$ cat config.mk
export PLATFORM = asap7
export DESIGN_NAME = dsp_equation_accumulate_flat
export DESIGN_NICKNAME = d
export VERILOG_FILES = /design/src/rtl/dsp_equation_accumulate_if.sv /design/src/rtl/dsp_equation_accumulate.sv /design/src/flat_wrapper.sv
export SDC_FILE = /design/constraint.sdc
export NUM_CORES = 1
export LEC_CHECK = 0
export ABC_AREA = 1
export BUFFER_PORTS_ARGS = -buffer_cell BUFx4_ASAP7_75t_R
export CAP_MARGIN = 20
export CORE_UTILIZATION = 40
export CORNER = BC
export CTS_BUF_LIST = BUFx4_ASAP7_75t_R
export DETAILED_ROUTE_END_ITERATION = 8
export SYNTH_ARGS = -nofsm -noshare
export SYNTH_HDL_FRONTEND = slang
export SYNTH_SLANG_ARGS = --single-unit
$ cat constraint.sdc
# times in ps, capacitances in fF
create_clock -name wb_clk -period 579 [get_ports wb_clk]
set_clock_uncertainty 5 [all_clocks]
set_input_delay 115.8 -clock wb_clk [delete_from_list [all_inputs] [get_ports wb_clk]]
set_output_delay 115.8 -clock wb_clk [all_outputs]
set_load 0.5 [all_outputs]
$ cat src/rtl/dsp_equation_accumulate_if.sv
// Bundle of the control registers, result registers and shared file port
// used by the accumulate equation engine. The "master" modport is the engine
// side; the "slave" modport is the register block / file arbiter side.
interface dsp_equation_accumulate_if;
  logic [31:0] dsp_input0_reg;
  logic [31:0] dsp_input1_reg;
  logic [31:0] dsp_input3_reg;
  logic [7:0]  file_num;
  logic        file_read;
  logic        file_write;
  logic [31:0] file_write_data;
  logic [31:0] file_read_data;
  logic        file_active;
  logic [31:0] rd_ptr;
  logic [31:0] wr_ptr;
  logic        equation_done;
  logic        interrupt;
  logic        error;
  logic [31:0] dsp_output0_reg;
  logic [31:0] dsp_output1_reg;
  logic [31:0] dsp_output2_reg;

  modport master (
    input  dsp_input0_reg, dsp_input1_reg, dsp_input3_reg,
    input  file_read_data, file_active, rd_ptr, wr_ptr,
    output file_num, file_read, file_write, file_write_data,
    output equation_done, interrupt, error,
    output dsp_output0_reg, dsp_output1_reg, dsp_output2_reg
  );

  modport slave (
    output dsp_input0_reg, dsp_input1_reg, dsp_input3_reg,
    output file_read_data, file_active, rd_ptr, wr_ptr,
    input  file_num, file_read, file_write, file_write_data,
    input  equation_done, interrupt, error,
    input  dsp_output0_reg, dsp_output1_reg, dsp_output2_reg
  );
endinterface

$ cat src/rtl/dsp_equation_accumulate.sv
// Accumulate equation engine for the DSP slave.
// Streams every word of the selected input file through the shared file
// port, unpacks byte / half-word / word lanes (sign or zero extended) and
// adds them into an ACC_W-bit accumulator. The result is written to the
// output file as two words (low, then extended upper) and presented on the
// three output registers together with the number of lanes accumulated.
// Build option: DSP_EQUATION_ACCUMULATE_SATURATE_EN clamps the accumulator
// on overflow; without it the accumulator wraps. Both set the error flag.
module dsp_equation_accumulate #(
  parameter int ACC_W = 48,
  parameter int DW    = 32
) (
  input logic                     wb_clk,
  input logic                     wb_rst,
  dsp_equation_accumulate_if.master bus
);

  // Two guard bits so a whole word of lanes plus the accumulator never
  // loses its true value before the range check.
  localparam int SW = ACC_W + 2;

  typedef enum logic [3:0] {
    S_IDLE,
    S_CHECK,
    S_READ,
    S_RWAIT,
    S_ACCUM,
    S_WRITE_LO,
    S_WLO_WAIT,
    S_WRITE_HI,
    S_WHI_WAIT,
    S_DONE
  } state_t;

  state_t           r_state;
  logic             r_startPrev;
  logic [1:0]       r_size;
  logic             r_signed;
  logic             r_irqEn;
  logic [7:0]       r_outFile;
  logic [DW-1:0]    r_word;
  logic [ACC_W-1:0] r_acc;
  logic [31:0]      r_count;
  logic [7:0]       r_fileNum;
  logic             r_fileRead;
  logic             r_fileWrite;
  logic [DW-1:0]    r_fileWriteData;
  logic             r_done;
  logic             r_irq;
  logic             r_error;
  logic [DW-1:0]    r_out0;
  logic [DW-1:0]    r_out1;
  logic [DW-1:0]    r_out2;

  logic             w_startEdge;
  logic [SW-1:0]    w_laneSum;
  logic [31:0]      w_lanes;
  logic [SW-1:0]    w_accExt;
  logic [SW-1:0]    w_sum;
  logic             w_ovf;
  logic [ACC_W-1:0] w_accNext;
  logic [63:0]      w_accWide;
  logic [31:0]      w_accUpper;
  logic             w_ptrEqual;
  logic             w_unused;

  assign w_startEdge = bus.dsp_input0_reg[0] & ~r_startPrev;
  assign w_ptrEqual  = (bus.rd_ptr == bus.wr_ptr);
  assign w_accExt    = {{2{r_signed & r_acc[ACC_W-1]}}, r_acc};
  assign w_sum       = w_accExt + w_laneSum;

  // Control bits and file-number bits outside the decoded fields are ignored.
  assign w_unused = ^{bus.dsp_input0_reg[31:5], bus.dsp_input1_reg[31:8],
                      bus.dsp_input3_reg[31:8]};

  function automatic logic [SW-1:0] extLane8(input logic [7:0] v, input logic s);
    return {{(SW-8){s & v[7]}}, v};
  endfunction

  function automatic logic [SW-1:0] extLane16(input logic [15:0] v, input logic s);
    return {{(SW-16){s & v[15]}}, v};
  endfunction

  function automatic logic [SW-1:0] extLane32(input logic [31:0] v, input logic s);
    return {{(SW-32){s & v[31]}}, v};
  endfunction

  // Unpack the captured word into lanes and sum them at guard-bit width.
  always_comb begin
    w_laneSum = '0;
    w_lanes   = 32'd1;
    case (r_size)
      2'd0: begin
        w_lanes = 32'd4;
        for (int i = 0; i < 4; i++) begin
          w_laneSum = w_laneSum + extLane8(r_word[8*i +: 8], r_signed);
        end
      end
      2'd1: begin
        w_lanes = 32'd2;
        for (int i = 0; i < 2; i++) begin
          w_laneSum = w_laneSum + extLane16(r_word[16*i +: 16], r_signed);
        end
      end
      default: begin
        w_lanes   = 32'd1;
        w_laneSum = extLane32(r_word, r_signed);
      end
    endcase
  end

  // Range check of the guarded sum and the overflow policy.
  always_comb begin
    if (r_signed) begin
      w_ovf = ~((&w_sum[SW-1:ACC_W-1]) | ~(|w_sum[SW-1:ACC_W-1]));
    end else begin
      w_ovf = |w_sum[SW-1:ACC_W];
    end
`ifdef DSP_EQUATION_ACCUMULATE_SATURATE_EN
    if (w_ovf) begin
      if (r_signed) begin
        w_accNext = w_sum[SW-1] ? {1'b1, {(ACC_W-1){1'b0}}} : {1'b0, {(ACC_W-1){1'b1}}};
      end else begin
        w_accNext = {ACC_W{1'b1}};
      end
    end else begin
      w_accNext = w_sum[ACC_W-1:0];
    end
`else
    w_accNext = w_sum[ACC_W-1:0];
`endif
  end

  // Upper result word: accumulator bits above 31, extended to a full word.
  always_comb begin
    w_accWide            = {64{r_signed & r_acc[ACC_W-1]}};
    w_accWide[ACC_W-1:0] = r_acc;
    w_accUpper           = w_accWide[63:32];
  end

  // Main sequencer: start detection, file handshakes, accumulation, results.
  always_ff @(posedge wb_clk) begin
    if (wb_rst) begin
      r_state         <= S_IDLE;
      r_startPrev     <= 1'b1;
      r_size          <= '0;
      r_signed        <= 1'b0;
      r_irqEn         <= 1'b0;
      r_outFile       <= '0;
      r_word          <= '0;
      r_acc           <= '0;
      r_count         <= '0;
      r_fileNum       <= '0;
      r_fileRead      <= 1'b0;
      r_fileWrite     <= 1'b0;
      r_fileWriteData <= '0;
      r_done          <= 1'b0;
      r_irq           <= 1'b0;
      r_error         <= 1'b0;
      r_out0          <= '0;
      r_out1          <= '0;
      r_out2          <= '0;
    end else begin
      r_startPrev <= bus.dsp_input0_reg[0];
      r_done      <= 1'b0;
      r_irq       <= 1'b0;
      case (r_state)
        S_IDLE: begin
          r_fileNum   <= bus.dsp_input1_reg[7:0];
          r_fileRead  <= 1'b0;
          r_fileWrite <= 1'b0;
          if (w_startEdge) begin
            r_size    <= bus.dsp_input0_reg[2:1];
            r_signed  <= bus.dsp_input0_reg[3];
            r_irqEn   <= bus.dsp_input0_reg[4];
            r_outFile <= bus.dsp_input3_reg[7:0];
            r_acc     <= '0;
            r_count   <= '0;
            r_out0    <= '0;
            r_out1    <= '0;
            r_out2    <= '0;
            if (bus.dsp_input0_reg[2:1] == 2'd3) begin
              r_error <= 1'b1;
              r_state <= S_DONE;
            end else begin
              r_error <= 1'b0;
              r_state <= S_CHECK;
            end
          end
        end
        S_CHECK: begin
          if (w_ptrEqual) begin
            r_fileNum       <= r_outFile;
            r_fileWrite     <= 1'b1;
            r_fileWriteData <= r_acc[31:0];
            r_state         <= S_WRITE_LO;
          end else begin
            r_fileRead <= 1'b1;
            r_state    <= S_READ;
          end
        end
        S_READ: begin
          if (bus.file_active) begin
            r_fileRead <= 1'b0;
            r_word     <= bus.file_read_data;
            r_state    <= S_RWAIT;
          end
        end
        S_RWAIT: begin
          if (bus.file_active) begin
            r_word <= bus.file_read_data;
          end else begin
            r_state <= S_ACCUM;
          end
        end
        S_ACCUM: begin
          r_acc   <= w_accNext;
          r_count <= r_count + w_lanes;
          if (w_ovf) begin
            r_error <= 1'b1;
          end
          if (!w_ptrEqual) begin
            r_fileRead <= 1'b1;
            r_state    <= S_READ;
          end else begin
            r_fileNum       <= r_outFile;
            r_fileWrite     <= 1'b1;
            r_fileWriteData <= w_accNext[31:0];
            r_state         <= S_WRITE_LO;
          end
        end
        S_WRITE_LO: begin
          if (bus.file_active) begin
            r_fileWrite <= 1'b0;
            r_state     <= S_WLO_WAIT;
          end
        end
        S_WLO_WAIT: begin
          if (!bus.file_active) begin
            r_fileWrite     <= 1'b1;
            r_fileWriteData <= w_accUpper;
            r_state         <= S_WRITE_HI;
          end
        end
        S_WRITE_HI: begin
          if (bus.file_active) begin
            r_fileWrite <= 1'b0;
            r_state     <= S_WHI_WAIT;
          end
        end
        S_WHI_WAIT: begin
          if (!bus.file_active) begin
            r_state <= S_DONE;
          end
        end
        S_DONE: begin
          r_out0  <= r_acc[31:0];
          r_out1  <= w_accUpper;
          r_out2  <= r_count;
          r_done  <= 1'b1;
          r_irq   <= r_irqEn;
          r_state <= S_IDLE;
        end
        default: begin
          r_fileRead  <= 1'b0;
          r_fileWrite <= 1'b0;
          r_state     <= S_IDLE;
        end
      endcase
    end
  end

  assign bus.file_num        = r_fileNum;
  assign bus.file_read       = r_fileRead;
  assign bus.file_write      = r_fileWrite;
  assign bus.file_write_data = r_fileWriteData;
  assign bus.equation_done   = r_done;
  assign bus.interrupt       = r_irq;
  assign bus.error           = r_error;
  assign bus.dsp_output0_reg = r_out0;
  assign bus.dsp_output1_reg = r_out1;
  assign bus.dsp_output2_reg = r_out2;

endmodule
$ cat src/flat_wrapper.sv
// flat-port wrapper written by rule: the top's interface ports become plain ports
module dsp_equation_accumulate_flat 
#(
  parameter int ACC_W = 48,
  parameter int DW    = 32
)
  (wb_clk, wb_rst, bus_dsp_input0_reg, bus_dsp_input1_reg, bus_dsp_input3_reg, bus_file_read_data, bus_file_active, bus_rd_ptr, bus_wr_ptr, bus_file_num, bus_file_read, bus_file_write, bus_file_write_data, bus_equation_done, bus_interrupt, bus_error, bus_dsp_output0_reg, bus_dsp_output1_reg, bus_dsp_output2_reg);
  dsp_equation_accumulate_if bus_i ();
  input logic wb_clk;
  input logic wb_rst;
  input wire logic [$bits(bus_i.dsp_input0_reg)-1:0] bus_dsp_input0_reg;
  input wire logic [$bits(bus_i.dsp_input1_reg)-1:0] bus_dsp_input1_reg;
  input wire logic [$bits(bus_i.dsp_input3_reg)-1:0] bus_dsp_input3_reg;
  input wire logic [$bits(bus_i.file_read_data)-1:0] bus_file_read_data;
  input wire logic [$bits(bus_i.file_active)-1:0] bus_file_active;
  input wire logic [$bits(bus_i.rd_ptr)-1:0] bus_rd_ptr;
  input wire logic [$bits(bus_i.wr_ptr)-1:0] bus_wr_ptr;
  output wire logic [$bits(bus_i.file_num)-1:0] bus_file_num;
  output wire logic [$bits(bus_i.file_read)-1:0] bus_file_read;
  output wire logic [$bits(bus_i.file_write)-1:0] bus_file_write;
  output wire logic [$bits(bus_i.file_write_data)-1:0] bus_file_write_data;
  output wire logic [$bits(bus_i.equation_done)-1:0] bus_equation_done;
  output wire logic [$bits(bus_i.interrupt)-1:0] bus_interrupt;
  output wire logic [$bits(bus_i.error)-1:0] bus_error;
  output wire logic [$bits(bus_i.dsp_output0_reg)-1:0] bus_dsp_output0_reg;
  output wire logic [$bits(bus_i.dsp_output1_reg)-1:0] bus_dsp_output1_reg;
  output wire logic [$bits(bus_i.dsp_output2_reg)-1:0] bus_dsp_output2_reg;
  assign bus_i.dsp_input0_reg = bus_dsp_input0_reg;
  assign bus_i.dsp_input1_reg = bus_dsp_input1_reg;
  assign bus_i.dsp_input3_reg = bus_dsp_input3_reg;
  assign bus_i.file_read_data = bus_file_read_data;
  assign bus_i.file_active = bus_file_active;
  assign bus_i.rd_ptr = bus_rd_ptr;
  assign bus_i.wr_ptr = bus_wr_ptr;
  assign bus_file_num = bus_i.file_num;
  assign bus_file_read = bus_i.file_read;
  assign bus_file_write = bus_i.file_write;
  assign bus_file_write_data = bus_i.file_write_data;
  assign bus_equation_done = bus_i.equation_done;
  assign bus_interrupt = bus_i.interrupt;
  assign bus_error = bus_i.error;
  assign bus_dsp_output0_reg = bus_i.dsp_output0_reg;
  assign bus_dsp_output1_reg = bus_i.dsp_output1_reg;
  assign bus_dsp_output2_reg = bus_i.dsp_output2_reg;
  dsp_equation_accumulate #(.ACC_W(ACC_W), .DW(DW)) u_core (.wb_clk(wb_clk), .wb_rst(wb_rst), .bus(bus_i));
endmodule
==> results.py <==
metrics = {
    "timing": {
        "maxSlewHeadroom": 0.242,
        "slew_viol_final": 0,
        "period_minus_slack_ps": 609,
        "hold_violations": 0,
        "setup_ws_ps": -30.0,
        "setup_tns_ps": -772,
        "hold_slack_ps": 32.2,
        "setup_viol": 39,
        "max_freq_mhz": 1640,
        "rsz0062_at_grt": "yes",
        "tightest_slew_ps": 242,
        "fin_crit_sh": 1.05,
    },
    "setup_path": {
        "cp_max_fo": 6,
        "worst-path-buf-inv": 8,
        "crit_top_cell": "AOI21x1",
        "regToRegEndpoint": "u_core.r_acc[38]",
        "critPathLaunchType": "flip-flop",
        "crit_path_end_kind": "flip-flop",
        "worstReg2RegStart": "u_core.r_word[0]",
        "crit_arrival_ps": 675,
        "crit_slowest_cell": "DFFHQNx2",
        "cp.required_ps": 645,
        "slowest_delay_ps": 44,
        "reg2reg_depth": 33,
        "cp_top_family": "compound AO/OA/AOI/OAI gates",
        "rrSetupSlack_ps": -30,
        "critPathKind": "reg -> reg",
    },
    "place": {
        "post-dp-hpwl_microns": 5620,
        "io_buffers": 260,
        "post-place-ws_ps": -35.1,
        "dp_cells": 3001,
        "gp_congestion": 0.594,
    },
    "routing": {
        "drtIter0Drc": 308,
        "routed_via_density": 6.91,
        "antenna_left": 0,
        "dr.pass1.iters": 4,
        "wl_m2_microns": 2670,
        "wl_per_cell_microns": 2.25,
        "routed.top_layer": "M6",
        "drc": 0,
        "dr_wl_m3_microns": 3470,
        "drt_wl_total_microns": 6990,
        "wl_m4_microns": 650,
        "via_count": 21484,
    },
    "pwr": {
        "power_mw": 2.77,
        "p_leak_nw": 245,
        "p_sw_mw": 1.07,
        "power_frac_clock": 0.190,
        "p_comb_frac": 0.483,
        "seq_power_share": 0.327,
        "p_int_mw": 1.71,
        "p_sw_frac": 0.384,
        "power.density_nw_per_um2": 8260,
        "irDropWorstVdd_v": 0.00297,
    },
    "global_route": {
        "grt_pass1_wl_microns": 10800,
        "overflow": 0,
        "track_usage": 0.106,
        "grt_pass1_vias": 20401,
        "grt_max_degree": 82,
    },
    "cells_and_area": {
        "fin_nets": 3052,
        "final_cells": 3109,
        "final_cell_mix": "425 x INVx1, 323 x BUFx4, 280 x BUFx3",
        "largest-register": "u_core.r_acc",
        "largest_reg_flops": 48,
        "area_growth_pct": 22.8,
        "final_common_cell": "INVx1",
        "drive_above_1_share": 0.378,
        "diodes": 0,
        "nFillCells": 3696,
    },
    "synth": {
        "netlist_area_sq_um": 274,
        "syn_nets": 2563,
        "synthDistinctLibCells": 43,
        "synth_seq_cells": 255,
        "seq_area_frac_synth": 0.272,
        "syn_area_per_cell_sq_um": 0.116,
        "ys_warn_count": 1,
        "postSynthCellCount": 2352,
    },
    "clock_tree": {
        "hold_buffers": 0,
        "cts_buffers": 47,
        "cts_root_buf": "BUFx4",
        "h-tree-depth": 2,
        "clock_path_buffers": 3,
        "clk_pin_slew_ps": 13,
        "tritoncts": "built",
        "clock_sinks": 255,
        "clock_latency_ps": 77,
    },
    "floorplan": {
        "fp.coreArea_sq_um": 676,
        "start_util": 0.405,
        "die_h_microns": 28.2,
        "die_w_microns": 28.2,
        "std_cell_rows": 96,
        "dieArea_sq_um": 793,
        "ios": 336,
    },
    "worst_hold_path": {
        "holdPathStages": 1,
        "holdPathEnd": "u_core.r_count[9]",
        "hp-start": "u_core.r_count[9]",
        "hp-class": "reg -> reg",
    },
    "outcome": {
        "violations": "negative setup slack",
        "status": "finished with violations",
    },
    "flow_run": {
        "drv_cap": 0,
    },
}
-- what timing repair did --
item / 4_1_cts / 5_1_grt
setup buffers: 23 / 11
resized for setup: 38 / 27
endpoints found under the setup margin: 43 / 49
pin swaps: 85 / 66
-- power by group through the flow --
stage          Clock [mW]  Sequential [mW]  Combinational, mW
3_3_place_gp            0            0.930               1.31
2_1_floorplan           0            0.905               1.02
5_1_grt             0.563            0.913               1.40
3_5_place_dp            0            0.930               1.32
6_report            0.527            0.908               1.34
4_1_cts             0.535            0.908               1.34
-- logic make-up after synthesis --
| group | count (synthesis) | synth area share |
|---|---|---|
| AO/OA/AOI/OAI | 724 | 0.305 |
| adder cells (fa/ha/maj) | 20 | 0.0139 |
| buffers and inverters | 566 | 0.108 |
| AND/OR/NAND/NOR | 678 | 0.237 |
| flip-flops | 255 | 0.272 |
| XOR/XNOR | 109 | 0.0641 |
-- worst max path at each step --
stage	start	to	slack, ps	cells after the start
after floorplan	u_core.r_word[8]	u_core.bus.error	-68	32
after global placement	u_core.r_word[0]	u_core.r_acc[40]	-33	33
after detailed placement	u_core.r_word[0]	u_core.r_acc[40]	-35	33
after CTS	u_core.r_word[0]	u_core.r_acc[34]	-29	35
after global routing	u_core.r_word[0]	u_core.r_acc[41]	-54	35
final	u_core.r_word[0]	u_core.r_acc[38]	-30	33
-- synth_stat cells --
cell | n | area share
INVx1 | 434 | 0.069
NAND2x1 | 263 | 0.084
DFFHQNx1 | 255 | 0.27
AOI21x1 | 178 | 0.076
NOR2x1 | 175 | 0.056
OAI21x1 | 152 | 0.065
AO21x1 | 117 | 0.037
BUFx2 | 101 | 0.027
OA21x2 | 89 | 0.033
AO32x1 | 81 | 0.035
AND2x2 | 72 | 0.023
XOR2x2 | 64 | 0.038
AND3x1 | 59 | 0.019
OA211x2 | 56 | 0.024
XNOR2x2 | 41 | 0.024
AOI221x1 | 36 | 0.027
NAND3x1 | 32 | 0.019
FAx1 | 16 | 0.012
NOR2x2 | 15 | 0.0080
NAND2x2 | 13 | 0.0069
OR2x2 | 11 | 0.0035
NOR3x1 | 10 | 0.0059
BUFx6f | 9 | 0.0048
BUFx3 | 8 | 0.0026
INVx2 | 8 | 0.0017
AND5x1 | 7 | 0.0030
AOI211x1 | 7 | 0.0045
OR4x1 | 6 | 0.0022
AND4x1 | 5 | 0.0019
AOI22x1 | 4 | 0.0021
BUFx4f | 4 | 0.0017
MAJx2 | 4 | 0.0019
OR3x1 | 3 | 0.00096
OR5x1 | 3 | 0.0013
AO221x1 | 2 | 0.0011
NAND3x2 | 2 | 0.0021
OAI22x1 | 2 | 0.0011
XNOR2x1 | 2 | 0.0013
XOR2x1 | 2 | 0.0013
AND3x2 | 1 | 0.00037
BUFx4 | 1 | 0.00037
INVx4 | 1 | 0.00032
OR2x6 | 1 | 0.00064
-- routing by layer --
layer | vias to the layer above | GRT usage
M6 | 0 | 0
M4 | 204 | 0.0371
M1 | 8642 | -
M3 | 1024 | 0.222
M7 | - | 0
M2 | 11612 | 0.234
M5 | 2 | 0.0201
-- layout make-up --
class	count	area, sq um	share of cell area
Multi-Input combinational cell	1531	173	0.515
Sequential cell	255	74.4	0.221
Timing Repair Buffer	563	54.7	0.163
Inverter	443	19.7	0.0585
Tap cell	241	7.03	0.0209
Clock buffer	63	6.43	0.0191
Clock inverter	13	0.816	0.00243
-- worst reg2reg max path, delay by kind of cell (launching register included) --
| family | cells | stage delay, ps |
|---|---|---|
| fa+ha+maj | 2 | 68 |
| xor+xnor | 3 | 86 |
| simple gates | 7 | 96 |
| compound gates | 13 | 183 |
| flops | 1 | 44 |
| buf+inv | 8 | 123 |
-- metrics by stage --
stage | area [sq um] | util
2_1_floorplan | 274 | -
3_3_place_gp | 322 | 0.477
3_5_place_dp | 322 | 0.477
4_1_cts | 334 | 0.494
5_1_grt | 336 | 0.497
6_report | 336 | 0.497
Note: power is estimated with default switching activity, not from simulation.
